`src/rtl/uart_tx_queue_pkg.sv`:
```
// Shared types for the UART transmit queue: launch sequencer state encoding.
package uart_tx_queue_pkg;

    // 2-bit launch sequencer states
    typedef enum logic [1:0] {
        TXQ_IDLE      = 2'd0,
        TXQ_LAUNCH    = 2'd1,
        TXQ_WAIT_ACK  = 2'd2,
        TXQ_WAIT_DONE = 2'd3
    } txq_state_e;

endpackage

```
`src/rtl/uart_tx_queue_sync_fifo.sv`:
```
// Synchronous circular-buffer FIFO with registered occupancy flags.
// A push while full is taken only when a pop lands in the same cycle;
// dout always shows the head entry (combinational read of the read slot).
module sync_fifo
    import uart_tx_queue_pkg::*;
#(
    parameter  int DEPTH  = 16,
    parameter  int DATA_W = 8,
    localparam int PTR_W  = $clog2(DEPTH),
    localparam int CNT_W  = $clog2(DEPTH + 1)
) (
    input  logic              clk,
    input  logic              reset,
    input  logic              push,
    input  logic              pop,
    input  logic [DATA_W-1:0] din,
    output logic [DATA_W-1:0] dout,
    output logic              full,
    output logic              empty,
    output logic [CNT_W-1:0]  count
);

    logic [DATA_W-1:0] r_mem [DEPTH];
    logic [PTR_W-1:0]  r_wr_ptr;
    logic [PTR_W-1:0]  r_rd_ptr;
    logic [CNT_W-1:0]  r_count;
    logic [CNT_W-1:0]  w_count_next;
    logic              r_full;
    logic              r_empty;
    logic              w_do_push;
    logic              w_do_pop;

    assign w_do_pop  = pop && !r_empty;
    assign w_do_push = push && (!r_full || w_do_pop);

    // Next occupancy: a simultaneous push and pop leaves it unchanged
    always_comb begin
        w_count_next = r_count;
        case ({w_do_push, w_do_pop})
            2'b10:   w_count_next = r_count + CNT_W'(1);
            2'b01:   w_count_next = r_count - CNT_W'(1);
            default: w_count_next = r_count;
        endcase
    end

    // Pointers wrap naturally because DEPTH is a power of two
    always_ff @(posedge clk or posedge reset) begin
        if (reset) begin
            r_wr_ptr <= '0;
            r_rd_ptr <= '0;
            r_count  <= '0;
            r_full   <= 1'b0;
            r_empty  <= 1'b1;
        end else begin
            if (w_do_push) r_wr_ptr <= r_wr_ptr + PTR_W'(1);
            if (w_do_pop)  r_rd_ptr <= r_rd_ptr + PTR_W'(1);
            r_count <= w_count_next;
            r_full  <= (w_count_next == CNT_W'(DEPTH));
            r_empty <= (w_count_next == '0);
        end
    end

    // Storage array; a full-queue push overwrites the slot being popped this cycle
    always_ff @(posedge clk) begin
        if (w_do_push) r_mem[r_wr_ptr] <= din;
    end

    assign dout  = r_mem[r_rd_ptr];
    assign full  = r_full;
    assign empty = r_empty;
    assign count = r_count;

endmodule

```
`src/rtl/uart_tx_queue.sv`:
```
// Byte queue plus launch sequencer feeding a UART transmitter.
// Pops one byte into tx_data, pulses tx_activate, then waits for the
// transmitter's busy handshake (with an acknowledge timeout) before the next.
module uart_tx_queue
    import uart_tx_queue_pkg::*;
#(
    parameter  int DEPTH       = 16,
    parameter  int DATA_W      = 8,
    parameter  int ACK_TIMEOUT = 255,
    localparam int CNT_W       = $clog2(DEPTH + 1)
) (
    input  logic              clk,
    input  logic              reset,
    input  logic              wr_en,
    input  logic [DATA_W-1:0] wr_data,
    input  logic              clr_flags,
    input  logic              tx_busy,
    output logic [DATA_W-1:0] tx_data,
    output logic              tx_activate,
    output logic              full,
    output logic              empty,
    output logic [CNT_W-1:0]  count,
    output logic              overflow,
    output logic              tx_error
);

    localparam int               TMR_W    = $clog2(ACK_TIMEOUT + 1);
    localparam logic [TMR_W-1:0] TMR_LAST = TMR_W'(ACK_TIMEOUT - 1);

    txq_state_e        r_state;
    txq_state_e        w_state_next;
    logic [TMR_W-1:0]  r_timer;
    logic [DATA_W-1:0] r_tx_data;
    logic [DATA_W-1:0] w_fifo_dout;
    logic              w_fifo_full;
    logic              w_fifo_empty;
    logic              w_pop;
    logic              w_push;
    logic              w_timer_clr;
    logic              w_timer_inc;
    logic              w_timeout;
    logic              w_ovf_event;
    logic              r_overflow;
    logic              r_tx_error;

    // A write into a full queue survives only if the sequencer pops in the same cycle
    assign w_push      = wr_en && (!w_fifo_full || w_pop);
    assign w_ovf_event = wr_en && w_fifo_full && !w_pop;

    sync_fifo #(
        .DEPTH  (DEPTH),
        .DATA_W (DATA_W)
    ) u_fifo (
        .clk    (clk),
        .reset  (reset),
        .push   (w_push),
        .pop    (w_pop),
        .din    (wr_data),
        .dout   (w_fifo_dout),
        .full   (w_fifo_full),
        .empty  (w_fifo_empty),
        .count  (count)
    );

    // Sequencer state register
    always_ff @(posedge clk or posedge reset) begin
        if (reset) r_state <= TXQ_IDLE;
        else       r_state <= w_state_next;
    end

    // Next-state and control decode; IDLE also refuses to launch while a
    // frame left over from before a reset is still shifting out
    always_comb begin
        w_state_next = r_state;
        w_pop        = 1'b0;
        w_timer_clr  = 1'b0;
        w_timer_inc  = 1'b0;
        w_timeout    = 1'b0;
        case (r_state)
            TXQ_IDLE: begin
                if (!w_fifo_empty && !tx_busy) begin
                    w_pop        = 1'b1;
                    w_state_next = TXQ_LAUNCH;
                end
            end
            TXQ_LAUNCH: begin
                w_timer_clr  = 1'b1;
                w_state_next = TXQ_WAIT_ACK;
            end
            TXQ_WAIT_ACK: begin
                if (tx_busy) begin
                    w_state_next = TXQ_WAIT_DONE;
                end else if (r_timer == TMR_LAST) begin
                    w_timeout    = 1'b1;
                    w_state_next = TXQ_IDLE;
                end else begin
                    w_timer_inc = 1'b1;
                end
            end
            TXQ_WAIT_DONE: begin
                if (!tx_busy) w_state_next = TXQ_IDLE;
            end
            default: w_state_next = TXQ_IDLE;
        endcase
    end

    // Acknowledge timer counts WAIT_ACK cycles without tx_busy
    always_ff @(posedge clk or posedge reset) begin
        if (reset)            r_timer <= '0;
        else if (w_timer_clr) r_timer <= '0;
        else if (w_timer_inc) r_timer <= r_timer + TMR_W'(1);
    end

    // Output byte register changes only when the head is popped
    always_ff @(posedge clk or posedge reset) begin
        if (reset)      r_tx_data <= '0;
        else if (w_pop) r_tx_data <= w_fifo_dout;
    end

    // Sticky flags; a same-cycle event beats clr_flags
    always_ff @(posedge clk or posedge reset) begin
        if (reset) begin
            r_overflow <= 1'b0;
            r_tx_error <= 1'b0;
        end else begin
            r_overflow <= w_ovf_event || (r_overflow && !clr_flags);
            r_tx_error <= w_timeout   || (r_tx_error && !clr_flags);
        end
    end

    assign tx_activate = (r_state == TXQ_LAUNCH);
    assign tx_data     = r_tx_data;
    assign full        = w_fifo_full;
    assign empty       = w_fifo_empty;
    assign overflow    = r_overflow;
    assign tx_error    = r_tx_error;

endmodule

```
`config.mk`:
```
export PLATFORM = ihp-sg13g2
export DESIGN_NAME = uart_tx_queue
export DESIGN_NICKNAME = d
export VERILOG_FILES = /design/src/rtl/uart_tx_queue_pkg.sv /design/src/rtl/uart_tx_queue_sync_fifo.sv /design/src/rtl/uart_tx_queue.sv
export SDC_FILE = /design/constraint.sdc
export NUM_CORES = 1
export LEC_CHECK = 0
export BUFFER_PORTS_ARGS = -buffer_cell sg13g2_buf_4
export CAP_MARGIN = 10
export CORE_MARGIN = 20
export CORE_UTILIZATION = 28
export CTS_BUF_LIST = sg13g2_buf_4 sg13g2_buf_8
export CTS_CLUSTER_DIAMETER = 100
export CTS_CLUSTER_SIZE = 5
export DETAILED_ROUTE_END_ITERATION = 16
export PLACE_DENSITY_LB_ADDON = 0.3
export REMOVE_ABC_BUFFERS = 1
export SLEW_MARGIN = 20
export SYNTH_ARGS = -nofsm -noshare
export SYNTH_HDL_FRONTEND = slang
export SYNTH_SLANG_ARGS = --single-unit
```
`constraint.sdc`:
```
create_clock -name clk -period 1.5 [get_ports clk]
set_clock_uncertainty 0.05 [all_clocks]
set_input_delay 0.225 -clock clk [delete_from_list [all_inputs] [get_ports clk]]
set_output_delay 0.225 -clock clk [all_outputs]
set_load 0.05 [all_outputs]
```
# Word-level counts from Yosys, hierarchy flattened
# Memories as Yosys holds them, arrays and structs flattened. A register that Yosys moved wholly into a read port is not among the register bits.
# Index checks and enable logic that the tools add are counted.
[totals] regBits=27 elab_cells=65 ramBits=128 memories=1 in_bits=13 output_inout_bits=18
[op_classes] n_reduce_logical=21 eq_ne=10 mux=19 addsub=5
[mem_list] name="u_fifo.r_mem" depth=16 word_bits=8 rd=1 rd_ports_with_merged_regs=1 wr=1 line_no="uart_tx_queue_sync_fifo.sv:23" rtl="logic [DATA_W-1:0] r_mem [DEPTH];"
[ops] operator="$mux W8" count=2
[ops] operator="$mux W1" count=11
[ops] operator="$pmux W5 S2" count=1
[ops] operator="$add A4 B1 Y4 const B" count=2
[ops] operator="$add A8 B1 Y8 const B" count=1
[ops] operator="$eq A8 B8 Y1 const B" count=1
[ops] operator="$logic_and A1 B1 Y1" count=8
[ops] operator="$mux W2" count=4
[ops] operator="$pmux W2 S4" count=1
[ops] operator="$eq A2 B2 Y1 const B" count=3
[ops] operator="$add A5 B1 Y5 const B" count=1
[ops] operator="$eq A5 B5 Y1 const B" count=1
[ops] operator="$logic_not A1 Y1" count=5
[ops] operator="$logic_not A5 Y1" count=1
[ops] operator="$sub A5 B1 Y5 const B" count=1
[ops] operator="$eq A2 B1 Y1 const B" count=2
[ops] operator="$logic_or A1 B1 Y1" count=4
[ops] operator="$ne A2 B2 Y1 const B" count=2
[ops] operator="$ne A3 B3 Y1 const B" count=1
[ops] operator="$reduce_and A3 Y1" count=1
[ops] operator="$logic_not A2 Y1" count=1
[ops] operator="$reduce_bool A2 Y1" count=1

# Depth between registers and ports, before layout
# Gate-level depths: netlist (run 1).
[depth] word_depth=10 ltp_mapped=8

# By module
# From an unflattened synthesis (run 1), not the netlist that was laid out.
[hier_totals] hier_cells=548 hier_area_um2=13841.4
[by_module_without_submodules] mod="sync_fifo" cells_each=462 area_per_inst_um2=12155.9 n_inst=1 seq_area_each_um2=7005.4
[by_module_without_submodules] mod="uart_tx_queue" cells_each=86 area_per_inst_um2=1685.5 n_inst=1 seq_area_each_um2=979.8

# Worst setup path after synthesis (run 1)
# OpenSTA, ideal clock, no wires.
[synth_path] path_type="register -> register" startpoint="register u_fifo.r_rd_ptr[0]" endpoint="register r_tx_data[1] (netlist: tx_data[1]) (read register of u_fifo.r_mem)" n_path_buf=2 arrival_ns=1.096 required_ns=1.331 setup_slack_ns=0.235 stages_incl_launch_ff=8 period_less_slack_ns=1.265 setup_time_ns=0.119 path_cell_list="dfrbpq_1 -> buf_2 -> buf_2 -> mux4_1 -> nor2b_1 -> a21oi_1 -> o21ai_1 -> a21o_1"
[synth_lines] item="start, declared" line_no="uart_tx_queue_sync_fifo.sv:25" rtl="logic [PTR_W-1:0] r_rd_ptr;"
[synth_lines] item="start signal, assigned" line_no="uart_tx_queue_sync_fifo.sv:56" rtl="if (w_do_pop) r_rd_ptr <= r_rd_ptr + PTR_W'(1);"
[synth_lines] item="end, declared" line_no="uart_tx_queue.sv:33" rtl="logic [DATA_W-1:0] r_tx_data;"

# Worst setup path after layout (run 1)
[layout_path] startpoint="register u_fifo.r_empty (netlist: u_fifo.empty)" endpoint="memory u_fifo.r_mem[3][3]"
[layout_via] elab_chain_cells=9 word_cells_on_any_way=11 classes_between="mux: 4; reduce/logical: 7"
[layout_lines] item="start, declared" line_no="uart_tx_queue_sync_fifo.sv:29" rtl="logic r_empty;"
[layout_lines] item="start signal, assigned" line_no="uart_tx_queue_sync_fifo.sv:59" rtl="r_empty <= (w_count_next == '0);"
[layout_lines] item="$logic_not A1 Y1 *" line_no="uart_tx_queue_sync_fifo.sv:33, uart_tx_queue.sv:81"
[layout_lines] item="$logic_and A1 B1 Y1" line_no="uart_tx_queue.sv:81" rtl="if (!w_fifo_empty && !tx_busy) begin"
[layout_lines] item="$mux W1" line_no="uart_tx_queue.sv:81"
[layout_lines] item="$mux W1" line_no="uart_tx_queue.sv:79" rtl="case (r_state)"
[layout_lines] item="$logic_or A1 B1 Y1 or $logic_and A1 B1 Y1 (tied branches)" line_no="uart_tx_queue.sv:47, uart_tx_queue_sync_fifo.sv:33"
[layout_lines] item="$logic_and A1 B1 Y1 or $logic_or A1 B1 Y1 (tied branches)" line_no="uart_tx_queue.sv:47, uart_tx_queue_sync_fifo.sv:34"
[layout_lines] item="$logic_and A1 B1 Y1 *" line_no="uart_tx_queue_sync_fifo.sv:34" rtl="assign w_do_push = push && (!r_full || w_do_pop);"
[layout_lines] item="$mux W1 *" line_no="uart_tx_queue_sync_fifo.sv:65" rtl="if (w_do_push) r_mem[r_wr_ptr] <= din;"
[layout_lines] item="$mux W1 (not written as such) *" line_no="uart_tx_queue_sync_fifo.sv:65"
[layout_lines] item="end, declared" line_no="uart_tx_queue_sync_fifo.sv:23"
# Mark *: on every way between the ends. The rest lies on a longest branch, timed or not.

==> summary by stage, run 1 <==
Finish
The filler cell count in the final layout is roughly 3000. The most common cell after layout, fill and taps aside is sg13g2_dfrbpq_1. The fraction of layout instances using a drive strength above 1 is between 10% and 20%. The number of antenna diodes in the final layout is 0. The area growth from synthesis to layout is 19.3%. After the last flow step, the layout net total stands at 805. Registers take between 7000 and 8000 sq um. In the layout the commonest cells are sg13g2_dfrbpq_1 (163), sg13g2_mux2_1 (144), sg13g2_tiehi (128).

The multi-input gate area in the final layout is about 5300 sq um. The cell area after layout is about 16000 sq um.

Floorplan
The die extent in x is between 200 and 300 um. The floorplan has 58 rows. The core region is roughly 50000 sq um. The tap cell instance count is 0. The die is 262 um tall. The die covers approximately 69000 sq um.

For this design the top-level I/O count stands at 31. The initial utilization of the core area, before any placement, comes to between 20% and 30%.

Synthesis
In the synthesized netlist the dominant register cell turns out to be sg13g2_dfrbpq_1. Of the synthesized area, sequential elements account for 57.8%. The gate count after technology mapping is 559. After synthesis, the netlist uses 32 different library cells. For this run, the number of Yosys warnings is 1. Summing every instance area after synthesis gives roughly 14000 sq um. The total of flip-flops plus latches after synthesis is between 150 and 200. The mean post-synth cell area is approximately 25 sq um.

Worst setup path
The slowest cell on the critical path is sg13g2_dfrbpq_1. Tracing the worst setup path back leads to its startpoint at u_fifo.empty$_DFF_PP1_. On the worst path, the slowest cell contributes a delay of 0.18 ns. The critical path in this run is classified as flop to flop. In this run the critical register-to-register path is launched from u_fifo.empty$_DFF_PP1_.

For the worst setup path, the data required time is around 1.6 ns. The capturing element type of the critical path is a flop. The critical path goes through nor2b_2 -> nand2_2 -> a21oi_2 -> buf_2 -> nand3_1 -> buf_1 -> mux2_1. The maximum fanout encountered on the critical timing path is 8. The worst setup path is launched from a flop. Data arrives at the worst endpoint at about 1.5 ns.

Drt
After detailed routing, the number of vias per cell comes to 5.81. The residual DRC count is 0. The number of vias after detailed routing is between 4000 and 5000.

Wires add up to approximately 24000 um. The remaining antenna violation count is 0. The detail-routed net length per standard cell is 30.4 um. The first detailed-routing pass took 4 iterations. For this block, the initial DRC count from the detailed router was slightly below 200.

Timing
The achievable clock frequency is between 700 and 800 MHz. The final critical-path setup slack is roughly 0.17 ns. For the finished layout, the period the worst path requires is ~1.3 ns.

The worst hold slack is between 0.03 and 0.04 ns. At the pin with the least slew margin, the transition time is approximately 0.26 ns. The final hold violation count came to 0. Setup repair after global routing left no endpoint under its margin. The worst pin sits at a relative slew slack of 89.6%.

The number of max-fanout violations in the final report is 1. Setup violations remaining at the end of the flow were counted as 0. The worst path uses 88.8% of the clock period. The final number of max-transition violations was 0.

Placed design
The number of buffers added on ports is 30. Summed over all nets, the half-perimeter wirelength after detailed placement is approximately 18000 um. The post-placement cell area is 15300 sq um.

The final weighted congestion in routability-driven placement is 0.471. Before CTS, the worst setup slack after placement is approximately 0.12 ns.

Clock tree
The clock net in this run drives a total of about 160 sinks. After clock tree synthesis, the clock-pin slew on the worst setup and hold paths is approximately 0.03 ns. The clock reaches the later pin of the worst-skew pair after roughly 0.31 ns. After clock tree synthesis, the setup repair step added 0 buffers. The clock tree from TritonCTS is built. Clock tree synthesis inserted a total of a little under 50 buffers. The cts-stage hold buffer count is 0.

The cell at the root of the clock tree is sg13g2_buf_8. In this run the number of H-tree levels came out at 5. In this run the deepest clock path goes through 3 buffers.

Pwr
The reported leakage power is between 2000 and 2500 nW. Across the VDD grid, the largest voltage drop is roughly 10000 uV. For this design the ratio of total power to cell area is 1080 nW/um^2.

Run
Max-cap violations in this run came to 0.

Global route
The maximum number of pins on one net before global-route repair is 17. The number of global-route vias before repair is roughly 5100. The first global-routing pass estimated 37300 um of wire. The number of antenna violations at the first check in global routing is 0.

The global-route usage over all layers is under 10%. After global routing the overflow that remains totals 0.

Run status
The flow ran to the end, but the final reports show violations. The checks that failed: max-fanout violations.

Hold path
The class of the tightest hold or removal check is primary input to flop. The start point of the worst hold path is clr_flags.
## sequential cells by signal, summed over array words and instances (netlist names)
name	cells
overflow	1
r_state	2
r_timer	8
tx_data	8
tx_error	1
u_fifo.count	5
u_fifo.empty	1
u_fifo.full	1
u_fifo.r_mem	128
u_fifo.r_rd_ptr	4
u_fifo.r_wr_ptr	4
## cell families after synthesis
group	after synthesis	share of synthesized area, %
xor+xnor	20	2.10
buf+inv	69	4.17
flops	163	57.8
compound gates	32	2.27
mux	173	26.9
other cells	1	0.0525
simple gates	101	6.72
## layer usage
layer | track usage [%] | routed length, um
Metal5 | 0 | 0
Metal3 | 8.68 | 11800
Metal4 | 0.0567 | 196
Metal2 | 10.8 | 12100
## synth_stat cells (all sizes together), types with 2 or more instances
master / n / area share (%)
a21o: 3 / 0.28
a21oi: 12 / 0.83
a22oi: 4 / 0.31
and2: 2 / 0.13
and3: 3 / 0.28
and4: 2 / 0.21
buf: 58 / 3.7
dfrbpq: 163 / 58
inv: 11 / 0.43
mux2: 144 / 19
mux4: 29 / 8.0
nand2: 14 / 0.76
nand2b: 4 / 0.26
nand3: 24 / 1.6
nand4: 11 / 0.87
nor2: 20 / 1.1
nor2b: 10 / 0.68
nor3: 3 / 0.20
nor4: 4 / 0.39
o21ai: 13 / 0.85
or2: 3 / 0.20
xnor2: 14 / 1.5
xor2: 6 / 0.63
## critical path, delay by kind of cell (launching register included)
family / cells / cell delay (ns)
buffers and inverters: 2 / 0.33
flip-flops: 1 / 0.18
AO/OA/AOI/OAI: 1 / 0.14
multiplexers: 1 / 0.16
AND/OR/NAND/NOR: 3 / 0.36
## metrics by stage
step | utilization [%] | setup TNS, ns | total power, mW | std cells
detailed placement | 31.5 | 0 | 14.2 | 741
global placement | 31.5 | 0 | 14.2 | 741
finish | 33.9 | 0 | 17.8 | 793
floorplan | - | -14.74 | 12.8 | 628
CTS | 33.9 | 0 | 18.0 | 793
global route | 33.9 | 0 | 18.6 | 793
## power breakdown
part	internal, mW	total (mW)	switching [mW]
Sequential	8.61	9.41	0.803
Clock	2.39	3.71	1.31
Combinational	2.75	4.67	1.93
## final cells by class
| type | count | area share (%) |
|---|---|---|
| multi-input cells | 326 | 31.8 |
| clock inverters | 3 | 0.0990 |
| tie cells | 128 | 5.63 |
| clock buffers | 49 | 7.01 |
| repair buffers | 113 | 6.63 |
| inverters | 11 | 0.363 |
| flip-flops and latches | 163 | 48.4 |
## what timing repair did
action,in CTS,in global routing
setup endpoints to repair,0,1
resized for setup,0,1
hold endpoints to repair,0,0
## path summary, 6_finish.rpt
check / to / slack, ns / cells after the start
hold / removal: tx_error$_DFF_PP0_ / 0.03 / 2
hold reg to reg: overflow$_DFF_PP0_ / 0.24 / 2
max in group asynchronous: u_fifo.r_wr_ptr[1]$_DFFE_PP0P_ / 0.86 / 4
setup / recovery: u_fifo.r_mem[3][3]$_DFFE_PP_ / 0.17 / 7
min in group asynchronous: tx_error$_DFF_PP0_ / 0.13 / 2
setup reg to reg: u_fifo.r_mem[3][3]$_DFFE_PP_ / 0.17 / 7
Power figures use the tool's default switching activity.
==> run 2, diff against run 1 <==
--- a/config.mk
+++ b/config.mk
@@ -5,6 +5,7 @@
 export SDC_FILE = /design/constraint.sdc
 export NUM_CORES = 1
 export LEC_CHECK = 0
+export ABC_AREA = 1
 export BUFFER_PORTS_ARGS = -buffer_cell sg13g2_buf_4
 export CAP_MARGIN = 10
 export CORE_MARGIN = 20
@@ -14,7 +15,6 @@
 export CTS_CLUSTER_SIZE = 5
 export DETAILED_ROUTE_END_ITERATION = 16
 export PLACE_DENSITY_LB_ADDON = 0.3
-export REMOVE_ABC_BUFFERS = 1
 export SLEW_MARGIN = 20
 export SYNTH_ARGS = -nofsm -noshare
 export SYNTH_HDL_FRONTEND = slang
==> run 2 against run 1 <==
Compared with the run above: the run still ends with max-fanout violations unresolved; total power increased by 2.8%; sequential power decreased by 0.4%; wire length increased by 27%; critical path depth increased by 2; sequential share of layout area decreased by 2.0 points; setup slack got worse by 0.052 ns; clock power about the same; utilization increased by 1.0 points; non-clock buffer count increased by 35; global-route usage increased by 1.0 points.
==> summary by stage, run 2 <==
Run status
The run finished, with violations left. The final reports fail on max-fanout violations.

Timing
For this run, the top clock speed supported by timing is 723 MHz. Setup repair after global routing left no endpoint under its margin. The routed design could run at a clock period as short as around 1.4 ns. Setup total negative slack on the finished layout was measured at 0 ns. The final number of max-transition violations came to 0. The final number of setup-violating endpoints is 0.

The actual slew at the worst max-slew pin is 0.275 ns. Hold timing on the final database bottoms out at a slack of roughly 0.03 ns. The worst path uses about 90% of the clock period. Measured against its own limit, the worst slew margin works out to 89.0%. The final hold violation count was 0.

The number of max-fanout violations in the final report is 1.

Synthesis
For this run, the register share of the synthesized area comes to 56.4%. Sorting the synthesized cells by area gives the leading types as sg13g2_dfrbpq_1 (56%), sg13g2_o21ai_1 (10%), sg13g2_nand2_1 (8.7%). sg13g2_dfrbpq_1 takes more of the synthesized area than any other cell.

The primary flip-flop cell chosen by synthesis mapping is sg13g2_dfrbpq_1. The top cell type by area accounts for between 50% and 60% of the synthesized area. Synthesis inferred 163 register bits.

Counting every instance in the synthesized netlist gives 858. By count the netlist is led by sg13g2_nand2_1 (170), sg13g2_dfrbpq_1 (163), sg13g2_o21ai_1 (158), sg13g2_nand3_1 (70), sg13g2_nand2b_1 (49). The netlist area before placement is about 14000 sq um.

For this run, the number of Yosys warnings is 1. By instance count, the leading cell after synthesis is sg13g2_nand2_1. Counting distinct cell types in the post-synthesis netlist gives 28.

After synthesis, the mean cell area works out to roughly 16 sq um.

Run
The tool flagged a number of max-cap violations equal to 0.

Floorplan
The tap cell instance count is 0. The number of top-level design ports is 31. The initial utilization of the core area, before any placement, comes to approximately 29%. The core region is between 40000 and 50000 sq um. The die is between 200 and 300 um tall. The die area is 70100 sq um.

After floorplanning, the core was divided into 58 placement rows. The floorplan step set the die width to 265 um.

Worst setup path
The launching point of the worst reg2reg path is u_fifo.r_rd_ptr[1]$_DFFE_PP0P_. The reg-to-reg setup timing slack is 0.12 ns. The worst register-to-register path has a depth of 9. The maximum fanout encountered on the critical timing path is 7. The critical path data required time is between 1.5 and 2 ns. The worst setup path is captured at a flop.

The endpoint of the worst register-to-register path is tx_data[4]$_DFFE_PP0P_. The worst setup path is of the flop to flop kind. The kind of start point of the critical path is a flop.

The arrival time at the worst endpoint is 1.52 ns.

Drt
The number of vias after detailed routing is 6398. The DRC violation total after the first TritonRoute iteration is 247. After detailed routing, the Metal4 layer carries around 380 um of wire. The vias per cell is between 5 and 6. For this run, design rule violations remaining after detail routing come to 0.

The topmost layer with routed signal wires is Metal4. In the final routing, the length of wire on Metal2 measures about 16000 um. The count of nets left with antenna violations once routing finished came out at 0. The total routed wirelength is about 31000 um.

Wire segments on Metal3 add up to 14200 um in the final route. The detail-routed net length per standard cell is about 27 um. The length of the first detailed-routing pass in iterations is 4.

Finish
In the layout the commonest cells are sg13g2_nand2_1 (169), sg13g2_dfrbpq_1 (163), sg13g2_o21ai_1 (158). The layout has about 3200 filler cells. From synthesis to final layout, the design area changed by 21.6%. The antenna diode instance count is 0. The fraction of layout instances using a drive strength above 1 is 14.3%. The number of flip-flops in the largest register is between 100 and 150.

The register containing the most flip-flops in the final layout is u_fifo.r_mem. The number of nets in the finished design is between 1000 and 1500. The library cell used most frequently in the layout, excluding fill and tap cells, is sg13g2_nand2_1.

Clock tree
The number of buffers added by the clock tree synthesis step is 49. The buffer levels on the longest clock path is 3. Clock latency on the worst-skew pair, taken at its later pin, is just over 0.3 ns. The level count of the clock H-tree is 5. Clock-pin slew was measured on the worst setup and hold paths at about 0.030 ns. TritonCTS built the clock tree. The total clock sinks is ~160.

The cts-stage hold buffer count is 0. The cell at the root of the clock tree is sg13g2_buf_8.

Placed design
In this run the tool buffered the top-level ports with 30 buffer cells. Detailed placement finished with a half-perimeter wire length of 23300 um. Routability-driven placement finished with a final weighted congestion of roughly 0.47.

Hold path
The min-delay analysis places its worst path in the category primary input to flop. The start point of the worst hold path is clr_flags. The worst hold path was traced through 2 stages. For hold timing, the worst endpoint is overflow$_DFF_PP0_.

Global route
The number of antenna violations at the first check in global routing is 0. The maximum number of pins on one net before global-route repair is 17. For this run the aggregate overflow at the end of global routing stands at 0.

The number of global-route vias before repair is 6794. The first global-routing pass estimated around 47000 um of wire. The global-route usage over all layers is slightly below 6%.

Pwr
Dividing total power by cell area gives a power density of approximately 1100 nW/um^2. The reported leakage power is around 2100 nW. The switching share of total power is roughly 29%. The analysis attributes to net switching a power of 5.23 mW. Combinational logic is responsible for 28.3% of the overall power.

Internal power comes to 13.1 mW. Per report_power, the sequential group accounts for ~51% of the total. The part of the power in the clock network is 20.5%. The worst-case IR drop observed on VDD is between 50000 and 60000 uV.
==> run 2: cell type report <==
class	instances	area, sq um	share of cell area (%)
clock buffer	49	1160	6.71
clock inverter	3	16.3	0.0949
inverter	49	278	1.61
multi-input combinational	596	5320	30.9
sequential	163	7990	46.4
tie	128	929	5.40
timing repair buffer	148	1530	8.86
==> run 2: power by group through the flow <==
| stage | Combinational, mW | Sequential, mW | Clock (mW) |
|---|---|---|---|
| 3_3_place_gp | 5.10 | 9.41 | 0 |
| 2_1_floorplan | 3.13 | 9.37 | 0 |
| 5_1_grt | 5.79 | 9.53 | 3.96 |
| 3_5_place_dp | 5.17 | 9.43 | 0 |
| 4_1_cts | 5.20 | 9.39 | 3.79 |
| 6_report | 5.17 | 9.37 | 3.74 |
==> run 2: critical path, cell delays in order, from the launching register on <==
cell	delay, ns
sg13g2_dfrbpq_1	0.22
sg13g2_inv_1	0.06
sg13g2_nor2_1	0.14
sg13g2_buf_2	0.20
sg13g2_buf_2	0.13
sg13g2_a221oi_1	0.08
sg13g2_o21ai_1	0.09
sg13g2_nand3_1	0.13
sg13g2_and2_1	0.10
sg13g2_a21oi_1	0.06
==> run 2: routing by layer <==
layer	track usage, %	up-vias
Metal1	-	3436
Metal2	13.6	2910
Metal3	10.2	52
Metal4	0	0
Metal5	0	-
==> run 2: through the flow <==
stage / instance area [sq um] / total power [mW] / cells / util [%] / setup slack (ns)
floorplan: 15100 / 12.5 / 985 / - / 0.133
global placement: 16000 / 14.5 / 1083 / 32.5 / 0.0510
detailed placement: 16000 / 14.6 / 1083 / 32.5 / 0.0236
CTS: 17200 / 18.4 / 1135 / 34.9 / 0.0872
global route: 17200 / 19.3 / 1136 / 35.0 / 0.00483
finish: 17200 / 18.3 / 1136 / 35.0 / 0.117
==> run 2: timing repair <==
action                                  CTS  global route
setup buffers                             0             1
endpoints found under the setup margin    0            11
resized for setup                         0             3
==> run 2: how the worst max path moves through the flow <==
| stage | startpoint | endpoint | slack (ns) | depth (start not counted) |
|---|---|---|---|---|
| CTS | r_state[1]$_DFFE_PP0P_ | u_fifo.r_mem[2][3]$_DFFE_PP_ | 0.09 | 8 |
| finish | u_fifo.r_rd_ptr[1]$_DFFE_PP0P_ | tx_data[4]$_DFFE_PP0P_ | 0.12 | 9 |
| detailed placement | tx_busy | u_fifo.r_mem[2][2]$_DFFE_PP_ | 0.02 | 9 |
| global route | r_state[1]$_DFFE_PP0P_ | u_fifo.full$_DFF_PP0_ | 0.005 | 11 |
| floorplan | r_state[0]$_DFFE_PP0P_ | r_timer[4]$_DFFE_PP0P_ | 0.13 | 7 |
| global placement | tx_busy | u_fifo.r_mem[2][2]$_DFFE_PP_ | 0.05 | 9 |
==> run 2: logic make-up (layout without fill, tap and decap cells) <==
logic type	Yosys count	after routing	synth area share [%]
compound gates	217	217	14.6
xor+xnor	9	9	0.923
buf+inv	98	249	6.03
flops	163	163	56.4
other cells	1	128	0.0513
simple gates	370	370	22.0
==> run 3, diff against run 2 <==
--- a/config.mk
+++ b/config.mk
@@ -18,4 +18,5 @@
 export SLEW_MARGIN = 20
 export SYNTH_ARGS = -nofsm -noshare
 export SYNTH_HDL_FRONTEND = slang
+export SYNTH_HIERARCHICAL = 1
 export SYNTH_SLANG_ARGS = --single-unit
==> run 3 against run 2 <==
Compared with the run above: cell area is 4.4% higher; critical endpoint is now u_fifo/r_mem[11][0]$_DFFE_PP_; the flow still finishes with violations (max-fanout violations); non-clock buffer count up 32; critical path type unchanged; clock power about the same; maximum frequency decreased by 4.3%; sequential power decreased by 0.9%.
==> summary by stage, run 3 <==
Drt
The wire length on Metal3 is between 10000 and 15000 um. The final route contains ~6400 vias. Wire segments on Metal4 add up to roughly 220 um in the final route. The total routed wirelength is about 29000 um. The pre-antenna-repair detailed-routing pass consisted of 4 iterations. Using the TritonRoute via totals, the vias-per-cell ratio works out to around 5.4. After detailed routing, the wire length on Metal2 is around 15000 um. The residual DRC count is 0.

The remaining antenna violation count is 0. After detailed routing, the average wire length per cell comes to 24.9 um. The DRC violation total after the first TritonRoute iteration is roughly 260.

Synthesis
Dividing the synthesized area by the synthesized cell count gives between 15 and 20 sq um. For this run, the register share of the synthesized area comes to 56.7%. The dominant cell type by area after synthesis is sg13g2_dfrbpq_1. In the synthesized netlist, the cells that appear most often are sg13g2_nand2_1 (191), sg13g2_dfrbpq_1 (163), sg13g2_o21ai_1 (147), sg13g2_nand3_1 (68), sg13g2_nand2b_1 (51). The leading cell type by number of instances after synthesis is sg13g2_nand2_1.

By area the synthesized netlist is led by sg13g2_dfrbpq_1 (57%), sg13g2_nand2_1 (9.8%), sg13g2_o21ai_1 (9.5%). The gate count after technology mapping is roughly 860. Summing every instance area after synthesis gives roughly 14000 sq um. The total of flip-flops plus latches after synthesis is approximately 160.

Synthesis instantiated 30 different standard cells from the library. The Yosys warning count is 4. After synthesis, the largest area contributor takes up a little under three fifths of total cell area. The most used flip-flop cell after synthesis is sg13g2_dfrbpq_1.

Finish
The number of flip-flops in the largest register is between 100 and 150. The area growth from synthesis to layout is 27.6%. Leaving out fill and tap cells, the most frequent cells in the layout are sg13g2_nand2_1 (181), sg13g2_dfrbpq_1 (159), sg13g2_o21ai_1 (147).

In the final design database the tool counted approximately 1200 nets. The antenna diode instance count is 0. u_fifo/r_mem holds more flip-flops than any other register.

The cell area after layout is 18000 sq um. The library cell used most frequently in the layout, excluding fill and tap cells, is sg13g2_nand2_1. Cells with a size suffix above 1 make up ~18% of the layout.

Worst setup path
The kind of cell with the highest combined delay along the critical path is simple AND/OR/NAND/NOR gates. The arrival time at the worst endpoint is around 1.6 ns. The kind of critical path is flop to flop. The critical path goes through nor4_2 -> buf_2 -> nand2_2 -> a21oi_2 -> buf_8 -> nand2_2 -> nor2_2 -> nand2_2 -> buf_8 -> o21ai_1. The buffering stage count on the worst path with inverters included is 3. The slowest cell on the critical path is sg13g2_dfrbpq_2. The worst setup path is launched from a flop.

Of all nets on the critical path, the largest fanout is 8. The largest incremental delay on the critical path is roughly 0.18 ns. STA classifies the critical path endpoint as a flop. The reg-to-reg setup timing slack is about 0.055 ns. The most numerous cell on the critical path is sg13g2_nand2_2. The critical path data required time is ~1.6 ns.

Clock tree
After clock tree synthesis, the clock-pin slew on the worst setup and hold paths is ~0.030 ns. The cts-stage hold buffer count is 0. TritonCTS built the clock tree.

The cell at the root of the clock tree is sg13g2_buf_8. The insertion delay to the later sink of the worst-skew pair is just over 0.3 ns. The total clock sinks is about 160. In this run the number of H-tree levels came out at 5. In this run the deepest clock path goes through 3 buffers. The number of buffers added by the clock tree synthesis step is 49.

Run status
The final reports fail on max-fanout violations. The flow ran to the end, but the final reports show violations.

Pwr
The power share of the sequential group is about half. For this design the ratio of total power to cell area is 1030 nW/um^2. Combinational logic burns slightly below 30% of the power. The maximum vdd ir drop is about 15000 uV. The switching share of total power is ~28%.

For this design the total switching power over the nets is 5.20 mW. Cell internal power was estimated by the tool at roughly 13 mW. The reported leakage power is between 2000 and 2500 nW. Of the total power, the clock network draws between 20% and 30%.

Timing
Of the available clock period, the critical path in the final layout requires between 90% and 100%. The number of max-fanout violations in the final report is 1. The remaining max-slew budget at the tightest pin is about nine tenths. Setup repair after global routing could not meet its margin everywhere. The final hold violation count came to 0.

The routed design could run at a clock period as short as roughly 1.4 ns. For the pin with the worst max-slew slack, the measured transition is 0.286 ns. The final number of setup-violating endpoints is 0. The achievable clock frequency is approximately 690 MHz. The worst hold slack is 0.0328 ns. The final number of max-transition violations is 0.

Global route
Entering global routing, the biggest net connects 17 pins. The number of global-route vias before repair is around 6600. The number of antenna violations at the first check in global routing is 0.

For this run the aggregate overflow at the end of global routing stands at 0. The first global-routing pass estimated ~44000 um of wire. Global routing used around 5.6% of the available tracks.

Floorplan
31 I/O pins were placed. Across the placement rows, the number of tap cells is 0. The effective utilization at floorplan is between 20% and 30%. The floorplan step defined a die boundary enclosing 69800 sq um. The die is between 200 and 300 um wide. The floorplan step defined a core boundary enclosing 49000 sq um. Row generation in the floorplan step produced between 50 and 60 rows.

The die height is approximately 260 um.

Placed design
The detailed placement HPWL is between 20000 and 25000 um. The congestion estimate from routability-driven global placement came to between 0.4 and 0.5. The post-placement cell area is between 15000 and 20000 sq um. The number of buffers added on ports is 30.

Hold path
The class of the tightest hold or removal check is primary input to flop.

Run
Max-cap violations in this run came to 0.
-- run 3: changes by cell type in the layout (fill, tap and decap cells not counted), sizes merged, moves of 3 or more --
cell | previous run | this run
a21o | 6 | 1
a21oi | 35 | 32
a221oi | 8 | 5
a22oi | 10 | 15
buf | 197 | 229
mux2 | 0 | 9
nand2 | 198 | 214
nand3b | 4 | 1
nor2b | 3 | 7
o21ai | 158 | 147
xnor2 | 9 | 6
-- run 3: per-stage QoR --
stage                     TNS, ns  worst slack (ns)  cells  utilization [%]  power (mW)
after floorplan             -1.81           -0.0658    989                -        12.5
after global placement     -0.309           -0.0405   1115             33.6        14.6
after detailed placement   -0.555           -0.0557   1115             33.6        14.7
after CTS                       0           0.00732   1168             36.0        18.4
after global routing        -2.51           -0.0575   1175             36.7        19.5
final                           0            0.0552   1175             36.7        18.5
-- run 3: cells by family after synthesis --
| kind of cell | Yosys count | synth area share, % |
|---|---|---|
| DFF | 163 | 56.7 |
| other | 1 | 0.0515 |
| xor gates and xnor gates | 6 | 0.618 |
| muxes | 9 | 1.16 |
| and+or+nand+nor | 388 | 22.9 |
| buffers and inverters | 95 | 5.19 |
| AOI/OAI and AO/OA | 200 | 13.4 |
-- run 3: worst paths after layout --
check                                               from                             to  depth (start not counted)
hold / removal                                 clr_flags             overflow$_DFF_PP0_                          2
max in group asynchronous                          reset         r_timer[0]$_DFFE_PP0P_                          3
setup reg to reg                  r_state[1]$_DFFE_PP0P_  u_fifo/r_mem[11][0]$_DFFE_PP_                         10
hold reg to reg            u_fifo/r_mem[13][3]$_DFFE_PP_  u_fifo/r_mem[13][3]$_DFFE_PP_                          2
setup / recovery                  r_state[1]$_DFFE_PP0P_  u_fifo/r_mem[11][0]$_DFFE_PP_                         10
min in group asynchronous                          reset         r_state[1]$_DFFE_PP0P_                          2
-- run 3: what timing repair did --
item / in CTS / in global routing
setup endpoints to repair: 7 / 103
pin swaps: 1 / 10
resized for setup: 2 / 45
setup buffers: 0 / 7
-- run 3: layout make-up --
cell class | count | area, sq um
multi-input combinational | 603 | 5430
tie | 128 | 929
timing repair buffer | 180 | 2160
fill | 3166 | 31100
inverter | 48 | 281
clock buffer | 49 | 1160
clock inverter | 4 | 21.8
sequential | 163 | 7990
-- run 3: worst register-to-register path, stage delays in order, from the launching register on --
cell and delay [ns]:
sg13g2_dfrbpq_2 0.18, sg13g2_nor4_2 0.15, sg13g2_buf_2 0.12, sg13g2_nand2_2 0.06, sg13g2_a21oi_2 0.14, sg13g2_buf_8 0.12
sg13g2_nand2_2 0.07, sg13g2_nor2_2 0.09, sg13g2_nand2_2 0.12, sg13g2_buf_8 0.12, sg13g2_o21ai_1 0.09
-- run 3: metal layers --
layer | up-vias | track usage [%] | part of all wire [%]
Metal3 | 39 | 9.56 | 47
Metal1 | 3505 | - | -
Metal2 | 2833 | 13.2 | 53
Metal4 | 0 | 0 | 0.76
Metal5 | - | 0 | 0
-- run 3: power groups by stage --
stage | logic (mW) | registers (mW) | clock network, mW
after floorplan | 3.10 | 9.35 | 0
after global placement | 5.28 | 9.33 | 0
after detailed placement | 5.32 | 9.33 | 0
after CTS | 5.36 | 9.30 | 3.76
after global routing | 6.13 | 9.44 | 3.95
final | 5.51 | 9.29 | 3.71
